<file path="src/rtl/sensor_poll_pkg.sv">
// Shared types and sizing helpers for the sensor poll scheduler and its prescaler.
// No logic; latency and backpressure are not applicable.
package sensor_poll_pkg;

    typedef enum logic [2:0] {
        S_IDLE,
        S_START,
        S_WAIT_DONE,
        S_NEXT,
        S_WAIT_PERIOD
    } state_e;

    function automatic int calc_div(input int clk_hz, input int tick_hz);
        return clk_hz / tick_hz;
    endfunction

    // Width able to hold 0..n-1, never narrower than one bit.
    function automatic int cnt_w(input int n);
        return (n < 2) ? 1 : $clog2(n);
    endfunction

endpackage

</file>
<file path="src/rtl/ms_tick_gen.sv">
// Free-running prescaler: registered one-cycle tick in the cycle the count equals DIV-1.
// Output is registered; there is no backpressure and the counter never stalls.
module ms_tick_gen
    import sensor_poll_pkg::*;
#(
    parameter int DIV = 50000
) (
    input  logic clk_in,
    input  logic rst_n,
    output logic tick_o
);

    localparam int W = cnt_w(DIV);

    logic [W-1:0] cnt_q, cnt_d;
    logic         tick_q, tick_d;

    always_comb begin
        cnt_d = cnt_q + W'(1);
        if (cnt_q == W'(DIV - 1)) begin
            cnt_d = '0;
        end
        tick_d = (cnt_d == W'(DIV - 1));
    end

    always_ff @(posedge clk_in) begin
        if (!rst_n) begin
            cnt_q  <= '0;
            tick_q <= 1'b0;
        end else begin
            cnt_q  <= cnt_d;
            tick_q <= tick_d;
        end
    end

    assign tick_o = tick_q;

endmodule

</file>
<file path="src/rtl/sensor_poll_scheduler.sv">
// Round-robin poller: one-cycle start per channel, waits for done or tick-based timeout.
// All outputs registered; start follows enable by one cycle; a channel done cannot be stalled.
module sensor_poll_scheduler
    import sensor_poll_pkg::*;
#(
    parameter int CLK_HZ        = 50000000,
    parameter int TICK_HZ       = 1000,
    parameter int N_CH          = 4,
    parameter int PERIOD_TICKS  = 250,
    parameter int TIMEOUT_TICKS = 20
) (
    input  logic                    clk_in,
    input  logic                    rst_n,
    input  logic                    enable,
    input  logic [N_CH-1:0]         done_i,
    input  logic                    clear_flags,
    output logic [N_CH-1:0]         start_o,
    output logic [$clog2(N_CH)-1:0] ch_o,
    output logic                    busy,
    output logic                    round_done,
    output logic [N_CH-1:0]         timeout_flags,
    output logic                    tick_o
);

    localparam int DIV = calc_div(CLK_HZ, TICK_HZ);
    localparam int CW  = $clog2(N_CH);
    localparam int PW  = cnt_w(PERIOD_TICKS + 1);
    localparam int TW  = cnt_w(TIMEOUT_TICKS);

    state_e          state_q, state_d;
    logic [CW-1:0]   ch_q, ch_d;
    logic [PW-1:0]   per_q, per_d;
    logic [TW-1:0]   to_q, to_d;
    logic [N_CH-1:0] start_q, start_d;
    logic [N_CH-1:0] flags_q, flags_d;
    logic [N_CH-1:0] set_mask;
    logic            busy_q, busy_d;
    logic            rd_q, rd_d;
    logic            tick;

    ms_tick_gen #(.DIV(DIV)) u_tick (
        .clk_in (clk_in),
        .rst_n  (rst_n),
        .tick_o (tick)
    );

    always_comb begin
        state_d  = state_q;
        ch_d     = ch_q;
        per_d    = per_q;
        to_d     = to_q;
        set_mask = '0;
        rd_d     = 1'b0;

        if (tick && (state_q != S_IDLE) && (per_q != PW'(PERIOD_TICKS))) begin
            per_d = per_q + PW'(1);
        end

        case (state_q)
            S_IDLE: begin
                if (enable) begin
                    state_d = S_START;
                    ch_d    = '0;
                    per_d   = '0;
                end
            end
            S_START: begin
                to_d    = '0;
                state_d = S_WAIT_DONE;
            end
            S_WAIT_DONE: begin
                // Done takes priority over a coincident final timeout tick.
                if (done_i[ch_q]) begin
                    state_d = S_NEXT;
                end else if (tick) begin
                    if (to_q == TW'(TIMEOUT_TICKS - 1)) begin
                        set_mask[ch_q] = 1'b1;
                        state_d        = S_NEXT;
                    end else begin
                        to_d = to_q + TW'(1);
                    end
                end
            end
            S_NEXT: begin
                if (ch_q == CW'(N_CH - 1)) begin
                    rd_d    = 1'b1;
                    ch_d    = '0;
                    state_d = S_WAIT_PERIOD;
                end else begin
                    ch_d    = ch_q + CW'(1);
                    state_d = S_START;
                end
            end
            S_WAIT_PERIOD: begin
                if (per_q >= PW'(PERIOD_TICKS)) begin
                    per_d   = '0;
                    ch_d    = '0;
                    state_d = S_START;
                end
            end
            default: state_d = S_IDLE;
        endcase

        // Dropping enable aborts the round silently: no start, flag or round_done.
        if ((state_q != S_IDLE) && !enable) begin
            state_d  = S_IDLE;
            ch_d     = '0;
            set_mask = '0;
            rd_d     = 1'b0;
        end

        flags_d = (clear_flags ? '0 : flags_q) | set_mask;

        start_d = '0;
        if (state_d == S_START) begin
            start_d[ch_d] = 1'b1;
        end
        busy_d = (state_d == S_START) || (state_d == S_WAIT_DONE) || (state_d == S_NEXT);
    end

    always_ff @(posedge clk_in) begin
        if (!rst_n) begin
            state_q <= S_IDLE;
            ch_q    <= '0;
            per_q   <= '0;
            to_q    <= '0;
            start_q <= '0;
            flags_q <= '0;
            busy_q  <= 1'b0;
            rd_q    <= 1'b0;
        end else begin
            state_q <= state_d;
            ch_q    <= ch_d;
            per_q   <= per_d;
            to_q    <= to_d;
            start_q <= start_d;
            flags_q <= flags_d;
            busy_q  <= busy_d;
            rd_q    <= rd_d;
        end
    end

    assign start_o       = start_q;
    assign ch_o          = ch_q;
    assign busy          = busy_q;
    assign round_done    = rd_q;
    assign timeout_flags = flags_q;
    assign tick_o        = tick;

endmodule

</file>
<file path="config.mk">
export PLATFORM = ihp-sg13g2
export DESIGN_NAME = sensor_poll_scheduler
export DESIGN_NICKNAME = d
export VERILOG_FILES = /design/src/rtl/sensor_poll_pkg.sv /design/src/rtl/ms_tick_gen.sv /design/src/rtl/sensor_poll_scheduler.sv
export SDC_FILE = /design/constraint.sdc
export NUM_CORES = 1
export LEC_CHECK = 0
export ABC_AREA = 1
export BUFFER_PORTS_ARGS = -buffer_cell sg13g2_buf_4
export CORE_MARGIN = 17
export CORE_UTILIZATION = 52
export CTS_CLUSTER_DIAMETER = 60
export DETAILED_ROUTE_END_ITERATION = 12
export PLACE_DENSITY = 0.76
export SETUP_SLACK_MARGIN = 0.5
export SYNTH_ARGS = -nofsm -noshare
export SYNTH_HDL_FRONTEND = slang
export SYNTH_SLANG_ARGS = --single-unit
export TNS_END_PERCENT = 100
</file>
<file path="constraint.sdc">
create_clock -name clk_in -period 1.3 [get_ports clk_in]
set_input_delay 0.13 -clock clk_in [delete_from_list [all_inputs] [get_ports clk_in]]
set_output_delay 0.13 -clock clk_in [all_outputs]
set_load 0.02 [all_outputs]
</file>
Word level (Yosys, flattened, before mapping). Index checks and enable logic that the tools add are counted.

Bits in registers: 45. Input bits: 8. Output and inout bits: 13. Word-level logic and storage cells: 86.

Add/sub/neg operators: 4. Magnitude comparators: 5. Equality and inequality tests: 15. Muxes and demuxes: 35. Bitwise gates (word level): 3. Reductions and logical operators: 14.

Operator list (number): equality test 16 bit (second input constant) (2); 2-to-1 mux 4 bit (6); 2-to-1 mux 8 bit (3); 2-to-1 mux 3 bit (7); adder 16 x 1 -> 16 bit (second input constant) (1); 2-to-1 mux 16 bit (1); one-hot mux 8 bit (2 select lines) (1); 2-to-1 mux 5 bit (3); one-hot mux 3 bit (5 select lines) (1); equality test 3 x 2 -> 1 bit (second input constant) (4); one-hot mux 5 bit (2 select lines) (1); adder 8 x 1 -> 8 bit (second input constant) (1); >= comparator 8 bit (second input constant) (1); 2-to-1 mux 2 bit (4); inequality test 8 bit (second input constant) (1); equality test 3 x 1 -> 1 bit (second input constant) (2); < comparator 2 x 3 -> 1 bit (second input constant) (2); one-hot mux 2 bit (3 select lines) (1); adder 5 x 1 -> 5 bit (second input constant) (1); equality test 5 bit (second input constant) (1); logical AND 1 bit (5); demux 1 bit (select 2 bit) (2); >= comparator 2 x 1 -> 1 bit (second input constant) (2); 2-to-1 mux 1 bit (4); other kinds (16) (19).

Depth between registers and ports, before layout. Gate-level depths: netlist of the first run.

Depth after elaboration: 10. Mapped depth: 12. Gate-level depth less buffers: 12.

Hierarchy. Synthesis of the first run repeated with hierarchy kept, for this count alone.

Cell total of the unflattened synthesis: 282. Area total of the unflattened synthesis: 4236.6 µm².

By module, submodules not included: sensor_poll_scheduler (times used 1, cells an instance 185, area an instance 2728.9 µm², sequential area each 1371.7 µm²); ms_tick_gen (times used 1, cells an instance 97, area an instance 1507.8 µm², sequential area each 832.8 µm²).

Least setup slack after synthesis of the first run. OpenSTA, ideal clock, no wires.

Kind: register to register. Start point: register u_tick.cnt_q[0]. End point: register u_tick.tick_q (netlist: u_tick.tick_o). Setup time: 0.120 ns. Arrival: 1.264 ns. Data required time: 1.180 ns. Path slack: -0.084 ns. Stages on the path, launching flop included: 10. Path buffers: 0. Clock period less this slack: 1.384 ns. Cells stage by stage: dfrbpq_1 nand2_2 nor2_2 nand4_1 nor3_2 nand4_1 nor3_2 xor2_1 nand2_2 nor2_2.

Cells in the longest elaborated chain, start to end: 3. Elaborated cells between the ends (all ways): 4. Those cells by class: 1 x add/sub; 2 x eq/ne; 1 x mux.

RTL lines: start, declared (line ms_tick_gen.sv:15) `logic [W-1:0] cnt_q, cnt_d;`; start signal, assigned (line ms_tick_gen.sv:31) `cnt_q <= cnt_d;`; adder 16 x 1 -> 16 bit / equality test 16 bit (equally long branches) (line ms_tick_gen.sv:19, ms_tick_gen.sv:20); 2-to-1 mux 16 bit (*) (line ms_tick_gen.sv:20) `if (cnt_q == W'(DIV - 1)) begin`; equality test 16 bit (*) (line ms_tick_gen.sv:23) `tick_d = (cnt_d == W'(DIV - 1));`; end signal, assigned (line ms_tick_gen.sv:32) `tick_q <= tick_d;`; end, declared (line ms_tick_gen.sv:16) `logic tick_q, tick_d;`.

Every way passes the cells marked *; elsewhere a longest branch is shown, timed or not. A chain may end at the register's enable or synchronous reset.

Worst setup path in the final report of the first run.
Start point: register u_tick.cnt_q[1]. End point: register u_tick.cnt_q[15].

Cells in the longest elaborated chain, start to end: 2. Elaborated cells between the ends (all ways): 3. Those cells by class: 1 x add/sub; 1 x eq/ne; 1 x mux.

RTL lines (line): adder 16 x 1 -> 16 bit / equality test 16 bit (equally long branches) (ms_tick_gen.sv:19, ms_tick_gen.sv:20); 2-to-1 mux 16 bit (*) (ms_tick_gen.sv:20).

Marks and branches as above.

==> results of run 1 <==
[per-layer routing]
metal	up-vias	routed length (microns)	global-route usage
Metal1	1203	-	-
Metal2	1132	4870	0.223
Metal3	166	3510	0.107
Metal4	2	1150	0.00452
Metal5	-	7	0
[final cells by class]
| class | count | area (sq um) |
|---|---|---|
| clock buffers | 13 | 160 |
| clock inverters | 3 | 16.3 |
| fillers | 235 | 1100 |
| inverters | 46 | 316 |
| multi-input cells | 173 | 1890 |
| flip-flops and latches | 45 | 2230 |
| tie cells | 45 | 327 |
| repair buffers | 123 | 1180 |
[worst paths after layout]
kind,depth (start not counted),slack (ns),to
min reg2reg,1,0.30,to_q[4]
max reg2reg,13,-0.17,u_tick.cnt_q[15]
max,13,-0.17,u_tick.cnt_q[15]
min,3,0.08,to_q[0]
[kinds of logic after synthesis]
family          Yosys count  share of synthesized area
compound gates           22                     0.0526
xor+xnor                  2                    0.00732
buf+inv                  48                     0.0668
flops                    45                      0.556
other cells               1                    0.00183
simple gates            149                      0.315
[state kept, by name, summed over array words and instances, names as in the netlist]
name,flops
timeout_flags,4
per_q,8
to_q,5
start_o,4
u_tick.tick_o,1
busy,1
ch_o,2
u_tick.cnt_q,16
state_q,3
round_done,1
[Yosys cell counts (all sizes together)]
cell    instances
xnor2           1
o21ai           3
a21o            1
nand3b          1
a221oi          1
nand2b          5
xor2            1
nor2b           1
and2            3
a21oi          17
nor3           31
nand2          45
buf             2
nor2           43
tiehi           1
nand3           7
dfrbpq         45
nor4            4
inv            46
nand4           8
or2             1
[worst reg2reg max path, stage by stage, from the launching register on]
cell,delay (ns)
dfrbpq_2,0.20
nand2_2,0.06
nor2_2,0.07
nand4_1,0.16
nor3_2,0.12
nand4_1,0.13
buf_2,0.13
buf_8,0.08
nor2_2,0.08
nand3_1,0.09
nand2_1,0.06
nand2_1,0.09
nand2_2,0.06
inv_1,0.03
[power by group]
group,total (mW),switching (mW),internal [mW]
clock network,0.617,0.321,0.296
registers,1.90,0.00596,1.89
logic,0.163,0.0997,0.0635
total,2.68,0.427,2.25
[timing repair]
item                                   in CTS  in global routing
setup endpoints to repair                  39                 44
gates resized for setup                    60                 40
endpoints found under the hold margin       0                  0
setup buffers                              67                 26
pin swaps                                  28                 28
==> flow_metrics.py, run 1 <==
metrics = {
    "run_status": {
        "status": "finished with violations",
        "violations": "negative setup slack",
    },
    "sta": {
        "slew_viol_final": 0,
        "slew-limit-headroom": 0.907,
        "worstMarginPinSlew_ns": 0.232,
        "setup_viol": 7,
        "skew_ns": 0.00838,
        "whs_ns": 0.0780,
        "min_period_ns": 1.47,
        "drv_fanout": 0,
        "max_freq_mhz": 682,
        "hold_violations": 0,
        "setup_ws_ns": -0.167,
        "fin_crit_sh": 1.13,
        "fin_setup_tns_ns": -0.611,
        "rsz0062_at_grt": "yes",
    },
    "floorplanning": {
        "nWellTaps": 0,
        "start_util": 0.549,
        "dieHeight_microns": 121,
        "dieArea_sq_um": 14700,
        "fp.coreArea_sq_um": 7220,
        "die_w_microns": 121,
        "pin_count": 21,
        "rows": 22,
    },
    "place": {
        "dp_slack_ns": -0.0389,
        "dp.cells": 339,
        "io_buffers": 20,
        "place.gp.congestion": 0.436,
        "dpl-instance-area_sq_um": 4810,
        "dp_hpwl_mm": 4.75,
    },
    "yosys": {
        "synth.area.top_cells": "dfrbpq_1 (56%), nand2_1 (7.7%), nor2_1 (7.5%), nor3_1 (6.6%), inv_1 (6.3%)",
        "syn_inst": 267,
        "ys_seq_area_frac": 0.556,
        "ys_warn_count": 1,
        "ys_ff_latch": 45,
        "synth.distinct_cells": 24,
        "avgSynthCellArea_sq_um": 14.8,
        "syn_area_sq_um": 3960,
        "yosysTopAreaCell": "dfrbpq_1",
        "yosys.area.top_type_share": 0.556,
    },
    "worst_setup_path": {
        "cp_slowest_cell": "dfrbpq_2",
        "crit_family": "simple AND/OR/NAND/NOR gates",
        "endpoint_kind": "flop",
        "cp-startpoint": "u_tick.cnt_q[1]",
        "path_buf_inv": 3,
        "max_stage_delay_ns": 0.20,
        "path_max_fanout": 3,
        "critPathKind": "flop to flop",
        "rr_startpoint": "u_tick.cnt_q[1]",
        "required_ns": 1.43,
        "cp-start-kind": "flop",
        "worstPathArrival_ns": 1.59,
        "cp_cell_sequence": "nand2_2 -> nor2_2 -> nand4_1 -> nor3_2 -> nand4_1 -> buf_2 -> buf_8 -> nor2_2 -> nand3_1 -> nand2_1 -> nand2_1 -> nand2_2 -> inv_1",
    },
    "clock_tree": {
        "cts-hold-fix-buffers": 0,
        "cts_tree": "done",
        "clock_sinks": 45,
        "clockBufferDepth": 2,
        "root_buffer": "buf_4",
        "insertion_delay_ns": 0.24,
        "clkTransAtPathRegs_ns": 0.05,
        "numCtsBuffers": 9,
        "htree_levels": 3,
    },
    "power": {
        "total_power_mw": 2.68,
        "pwr_density_cell_nw_per_um2": 437,
        "peakVddDrop_mv": 6.23,
        "p_leak_nw": 121,
    },
    "global_routing": {
        "grt_pass1_vias": 2283,
        "overflow": 0,
        "antenna_found_initial": 0,
        "grt_max_degree": 9,
        "grt_pass1_wl_mm": 13.2,
        "track_usage": 0.0800,
    },
    "drt": {
        "vias_per_cell": 5.59,
        "drtAntennaViolNets": 0,
        "firstDrtPassIters": 4,
        "wl_mm": 9.55,
        "drc_errors": 0,
        "routed-via-count": 2503,
        "post_drt_wl_per_cell_microns": 21.3,
        "drt_iter0_drc": 154,
    },
    "worst_hold_path": {
        "hp-class": "primary input to flop",
        "min_from": "rst_n",
    },
    "finish": {
        "antenna_cells": 0,
        "fin_cells": 448,
        "final_nets": 451,
        "drive_gt1_frac": 0.404,
        "mostFrequentLayoutCell": "buf_1",
        "syn_to_final_growth_pct": 54.5,
        "fin_area_sq_um": 6130,
        "post-route-util": 0.848,
        "layout_common_cells": "buf_1 (79), tiehi (45), dfrbpq_1 (30)",
    },
    "flow_run": {
        "maxCapViolations": 0,
    },
}
Note: power is estimated with default switching activity, not from simulation.
==> run 2: changes to the inputs <==
Settings changed: CAP_MARGIN from default to 40, GPL_TIMING_DRIVEN from default to 0, MAX_ROUTING_LAYER from default to Metal4.
==> run 2 against run 1 <==
The run still ends with negative setup slack unresolved. Utilization is 0.65 points lower. Critical path depth shrank 3. Clock skew is 0.0014 ns higher. Hold slack better by 0.0076 ns. Global-route usage rose by 2.1 points. Combinational power is 12% lower. Setup slack worse by 0.035 ns. First-iteration DRC count shrank 0.65%. Non-clock buffer count shrank 7. Sequential power about the same. Clock-buffer cell count unchanged.
==> flow_metrics.py, run 2 (synthesized netlist as in run 1, its figures left out) <==
metrics = {
    "floorplanning": {
        "fp.coreArea_sq_um": 7220,
        "rows": 22,
        "dieHeight_microns": 121,
        "dieArea_sq_um": 14700,
        "start_util": 0.549,
        "nWellTaps": 0,
        "pin_count": 21,
        "die_w_microns": 121,
    },
    "drt": {
        "drtAntennaViolNets": 0,
        "wl_mm": 8.83,
        "vias_per_cell": 5.29,
        "routed-via-count": 2335,
        "firstDrtPassIters": 4,
        "drc_errors": 0,
        "post_drt_wl_per_cell_microns": 20.0,
        "drt_iter0_drc": 153,
    },
    "worst_setup_path": {
        "cp-start-kind": "flop",
        "critPathKind": "flop to flop",
        "worstPathArrival_ns": 1.61,
        "required_ns": 1.41,
        "path_max_fanout": 4,
        "endpoint_kind": "flop",
    },
    "sta": {
        "rsz0062_at_grt": "yes",
        "slew-limit-headroom": 0.895,
        "slew_viol_final": 0,
        "setup_ws_ns": -0.202,
        "worstMarginPinSlew_ns": 0.262,
        "fin_crit_sh": 1.16,
        "setup_viol": 12,
        "min_period_ns": 1.50,
        "max_freq_mhz": 666,
        "hold_violations": 0,
        "drv_fanout": 0,
        "skew_ns": 0.00974,
    },
    "finish": {
        "largest-register": "u_tick.cnt_q",
        "syn_to_final_growth_pct": 53.3,
        "top_regs": "u_tick.cnt_q (16), per_q (8), to_q (5)",
        "antenna_cells": 0,
        "drive_gt1_frac": 0.415,
        "largest_reg_flops": 16,
        "final_nets": 444,
        "layout_common_cells": "buf_1 (83), tiehi (45), nand2_2 (29), nor3_2 (29), buf_4 (28)",
        "mostFrequentLayoutCell": "buf_1",
        "post-route-util": 0.841,
    },
    "global_routing": {
        "grt_max_degree": 9,
        "antenna_found_initial": 0,
        "grt_pass1_wl_mm": 12.0,
        "overflow": 0,
        "grt_pass1_vias": 2131,
        "track_usage": 0.100,
    },
    "power": {
        "total_power_mw": 2.65,
        "pwr_density_cell_nw_per_um2": 437,
        "p_leak_nw": 118,
        "peakVddDrop_mv": 3.06,
    },
    "worst_hold_path": {
        "hp-class": "primary input to flop",
    },
    "clock_tree": {
        "insertion_delay_ns": 0.23,
        "numCtsBuffers": 9,
        "htree_levels": 3,
        "cts_tree": "done",
        "clockBufferDepth": 2,
        "root_buffer": "buf_4",
        "clkTransAtPathRegs_ns": 0.05,
        "clock_sinks": 45,
    },
    "place": {
        "io_buffers": 20,
        "dp_hpwl_mm": 4.61,
        "place.gp.congestion": 0.533,
    },
    "flow_run": {
        "maxCapViolations": 0,
    },
    "run_status": {
        "status": "finished with violations",
        "violations": "negative setup slack",
    },
}
==> run 2: changes by cell type in the layout (fill, tap and decap cells not counted), moves of 2 or more <==
cell	before	now
buf_1	79	83
buf_2	22	14
buf_8	7	3
dfrbpq_1	30	27
dfrbpq_2	15	18
nand2_1	18	16
nand2_2	27	29
nor2_1	23	19
nor2_2	20	24
nor3_1	6	2
nor3_2	25	29
==> run 2: final cells by class <==
| type | instances | area, sq um |
|---|---|---|
| clock buffers | 13 | 160 |
| flip-flops and latches | 45 | 2240 |
| multi-input cells | 173 | 1940 |
| repair buffers | 114 | 1080 |
| inverters | 46 | 305 |
| plain buffers | 2 | 14.5 |
| fillers | 250 | 1150 |
| clock inverters | 3 | 16.3 |
| tie cells | 45 | 327 |
==> run 2: what timing repair did <==
action | CTS | global route
pin swaps | 38 | 35
setup endpoints to repair | 37 | 43
gates cloned | 0 | 0
hold buffers | 0 | 0
setup buffers | 69 | 23
gates resized for setup | 54 | 48
==> run 2: final timing paths <==
check                  startpoint             to  depth (start not counted)  slack [ns]
setup / recovery  u_tick.cnt_q[1]  u_tick.tick_o                         10       -0.20
hold / removal             enable     state_q[1]                          3        0.09
setup reg to reg  u_tick.cnt_q[1]  u_tick.tick_o                         10       -0.20
hold reg to reg           to_q[4]        to_q[4]                          1        0.28
==> run 2: stage by stage <==
step / setup slack (ns) / hold WS (ns) / instance area (sq um) / TNS (ns) / std cells
2_1_floorplan: -0.0635 / 0.216 / 4460 / -0.146 / 311
3_3_place_gp: -0.239 / 0.259 / 4750 / -0.820 / 331
3_5_place_dp: -0.247 / 0.263 / 4770 / -0.795 / 333
4_1_cts: -0.0682 / 0.0663 / 5680 / -0.252 / 418
5_1_grt: -0.291 / 0.0686 / 6080 / -2.51 / 441
6_report: -0.202 / 0.0856 / 6080 / -1.35 / 441
==> run 2: per-layer routing <==
| metal | track usage | up-vias | routed length (microns) |
|---|---|---|---|
| Metal1 | - | 1190 | - |
| Metal2 | 0.194 | 1053 | 4900 |
| Metal3 | 0.106 | 92 | 3420 |
| Metal4 | 0 | 0 | 513 |
| Metal5 | - | - | 0 |
==> run 2: critical path, cell delays in order, from the launching register on <==
cell	delay, ns
dfrbpq_2	0.20
nand2_2	0.06
nor2_2	0.08
nand4_1	0.20
nor3_2	0.14
nand4_1	0.13
buf_2	0.12
nor3_2	0.15
xor2_1	0.19
nand2_2	0.08
nor2_2	0.05
==> run 2: power by group <==
group	switching (mW)	internal, mW
clock network	0.319	0.296
registers	0.00615	1.89
logic	0.0936	0.0500
==> run 3: changes to the inputs <==
Settings changed: TNS_END_PERCENT 100 to 10.
==> run 3 against run 2 <==
The flow still finishes with violations (negative setup slack). Setup slack gained 0.12 ns. Wire length shrank 20%. Clock-buffer cell count is the same. Sequential share of layout area grew 4.4 points. Cell area shrank 11%. Non-clock buffer count shrank 61. Clock skew shrank 0.0034 ns. Clock power is essentially flat. Via count shrank 16%. Cell count shrank 14%. Register-to-register slack gained 0.12 ns.
==> flow_metrics.py, run 3 (synthesized netlist as in run 1, its figures left out) <==
metrics = {
    "global_routing": {
        "grt_max_degree": 9,
        "overflow": 0,
        "antenna_found_initial": 0,
        "grt_pass1_vias": 2000,
        "grt_pass1_wl_mm": 11.1,
        "track_usage": 0.0944,
    },
    "sta": {
        "drv_fanout": 0,
        "setup_ws_ns": -0.0827,
        "skew_ns": 0.00635,
        "worstMarginPinSlew_ns": 0.246,
        "rsz0062_at_grt": "yes",
        "slew_viol_final": 0,
        "slew-limit-headroom": 0.902,
        "hold_violations": 0,
        "min_period_ns": 1.38,
        "whs_ns": 0.0826,
        "setup_viol": 8,
        "fin_crit_sh": 1.06,
        "max_freq_mhz": 723,
    },
    "floorplanning": {
        "rows": 22,
        "dieHeight_microns": 121,
        "nWellTaps": 0,
        "dieArea_sq_um": 14700,
        "start_util": 0.549,
        "pin_count": 21,
        "fp.coreArea_sq_um": 7220,
        "die_w_microns": 121,
    },
    "clock_tree": {
        "insertion_delay_ns": 0.23,
        "htree_levels": 3,
        "clockBufferDepth": 2,
        "clkTransAtPathRegs_ns": 0.05,
        "clock_sinks": 45,
        "root_buffer": "buf_4",
        "numCtsBuffers": 9,
        "cts_tree": "done",
    },
    "worst_setup_path": {
        "cp_cell_sequence": "nand2_2 -> nor2_2 -> nand4_1 -> nor3_2 -> nand4_1 -> nor3_2 -> nand3_1 -> nand2_2 -> nand2_2 -> nor2_2",
        "critPathKind": "flop to flop",
        "cp_slowest_cell": "dfrbpq_2",
        "endpoint_kind": "flop",
        "path_max_fanout": 4,
        "cp-start-kind": "flop",
        "crit_cells": 10,
        "max_stage_delay_ns": 0.20,
        "cp_common_cell": "nand2_2",
        "worstPathArrival_ns": 1.50,
        "path_buf_inv": 0,
        "reg2reg_depth": 10,
        "crit_family": "simple AND/OR/NAND/NOR gates",
        "required_ns": 1.42,
    },
    "drt": {
        "routed.top_layer": "Metal4",
        "wl_metal2_mm": 3.99,
        "vias_per_cell": 5.16,
        "wl_metal4_microns": 191,
        "drc_errors": 0,
        "drtAntennaViolNets": 0,
        "post_drt_wl_per_cell_microns": 18.6,
        "wl_mm": 7.08,
        "firstDrtPassIters": 4,
        "routed-via-count": 1959,
        "drt_iter0_drc": 66,
        "wl_metal3_mm": 2.90,
    },
    "run_status": {
        "violations": "negative setup slack",
        "status": "finished with violations",
    },
    "worst_hold_path": {
        "hp-class": "primary input to flop",
        "hold_depth": 3,
    },
    "place": {
        "place.gp.congestion": 0.533,
        "dp_hpwl_mm": 4.69,
        "io_buffers": 20,
    },
    "finish": {
        "syn_to_final_growth_pct": 36.7,
        "antenna_cells": 0,
        "post-route-util": 0.750,
        "largest_reg_flops": 16,
        "largest-register": "u_tick.cnt_q",
        "layout_common_cells": "tiehi (45), inv_1 (34), buf_1 (33)",
        "top_regs": "u_tick.cnt_q (16), per_q (8), to_q (5)",
        "fillers": 333,
        "drive_gt1_frac": 0.374,
        "final_nets": 383,
        "mostFrequentLayoutCell": "tiehi",
    },
    "power": {
        "p_leak_nw": 139,
        "pwr_density_cell_nw_per_um2": 487,
        "peakVddDrop_mv": 9.36,
        "internal_power_mw": 2.23,
        "netSwitchingFraction": 0.155,
        "clockPowerShare": 0.233,
        "p_comb_frac": 0.049,
        "power_switching_mw": 0.410,
        "p_seq_frac": 0.718,
    },
    "flow_run": {
        "maxCapViolations": 0,
    },
}
run 3: cell types whose count changed in the layout (fill, tap and decap cells not counted), moves of 4 or more:
cell      delta
buf_2        -8
nor3_1       +8
inv_2        -6
nor3_2       -8
inv_1        +7
nor2_1       +7
dfrbpq_2     -4
nor2_2       -7
buf_1       -50
dfrbpq_1     +4
run 3: worst paths after layout:
| path | startpoint | to | slack [ns] |
|---|---|---|---|
| worst max-delay path | u_tick.cnt_q[0] | u_tick.tick_o | -0.08 |
| worst min-delay path | rst_n | to_q[4] | 0.08 |
| worst max register to register | u_tick.cnt_q[0] | u_tick.tick_o | -0.08 |
| worst min register to register | to_q[4] | to_q[4] | 0.28 |
run 3: timing repair:
item                                    CTS  global route
setup buffers                            26             5
hold buffers                              0             0
endpoints found under the setup margin   40            42
cloned                                    0             0
endpoints found under the hold margin     0             0
resized for setup                        69            37
pin swaps                                34            35
run 3: per-stage QoR:
stage	setup TNS, ns	total power, mW	setup slack [ns]	instances	area (sq um)
after floorplan	-0.146	1.98	-0.0636	311	4290
after global placement	-0.855	2.01	-0.236	331	4580
after detailed placement	-1.09	2.02	-0.236	333	4590
after CTS	-0.145	2.64	-0.0695	375	5230
after global routing	-1.75	2.72	-0.223	380	5420
final	-0.495	2.64	-0.0827	380	5420
run 3: power by group through the flow:
stage | sequential, mW | clock (mW) | combinational [mW]
after floorplan | 1.92 | 0 | 0.0573
final | 1.90 | 0.615 | 0.128
after global routing | 1.89 | 0.685 | 0.144
after CTS | 1.90 | 0.630 | 0.114
after detailed placement | 1.92 | 0 | 0.0978
after global placement | 1.92 | 0 | 0.0940
run 3: metal layers:
metal / vias up / track usage
Metal1: 1067 / -
Metal5: - / -
Metal2: 866 / 0.174
Metal4: 0 / 0.00226
Metal3: 26 / 0.104
run 3: layout make-up:
class | count | area (sq um) | area share
plain buffers | 2 | 14.5 | 0.00268
inverters | 46 | 288 | 0.0532
clock inverters | 3 | 16.3 | 0.00301
multi-input cells | 173 | 1840 | 0.340
tie cells | 45 | 327 | 0.0603
repair buffers | 53 | 541 | 0.0998
flip-flops and latches | 45 | 2230 | 0.412
clock buffers | 13 | 160 | 0.0295
run 3: worst register-to-register path: stages (launching register included):
cell,delay (ns)
dfrbpq_2,0.20
nand2_2,0.06
nor2_2,0.07
nand4_1,0.14
nor3_2,0.12
nand4_1,0.18
nor3_2,0.18
nand3_1,0.15
nand2_2,0.06
nand2_2,0.06
nor2_2,0.05
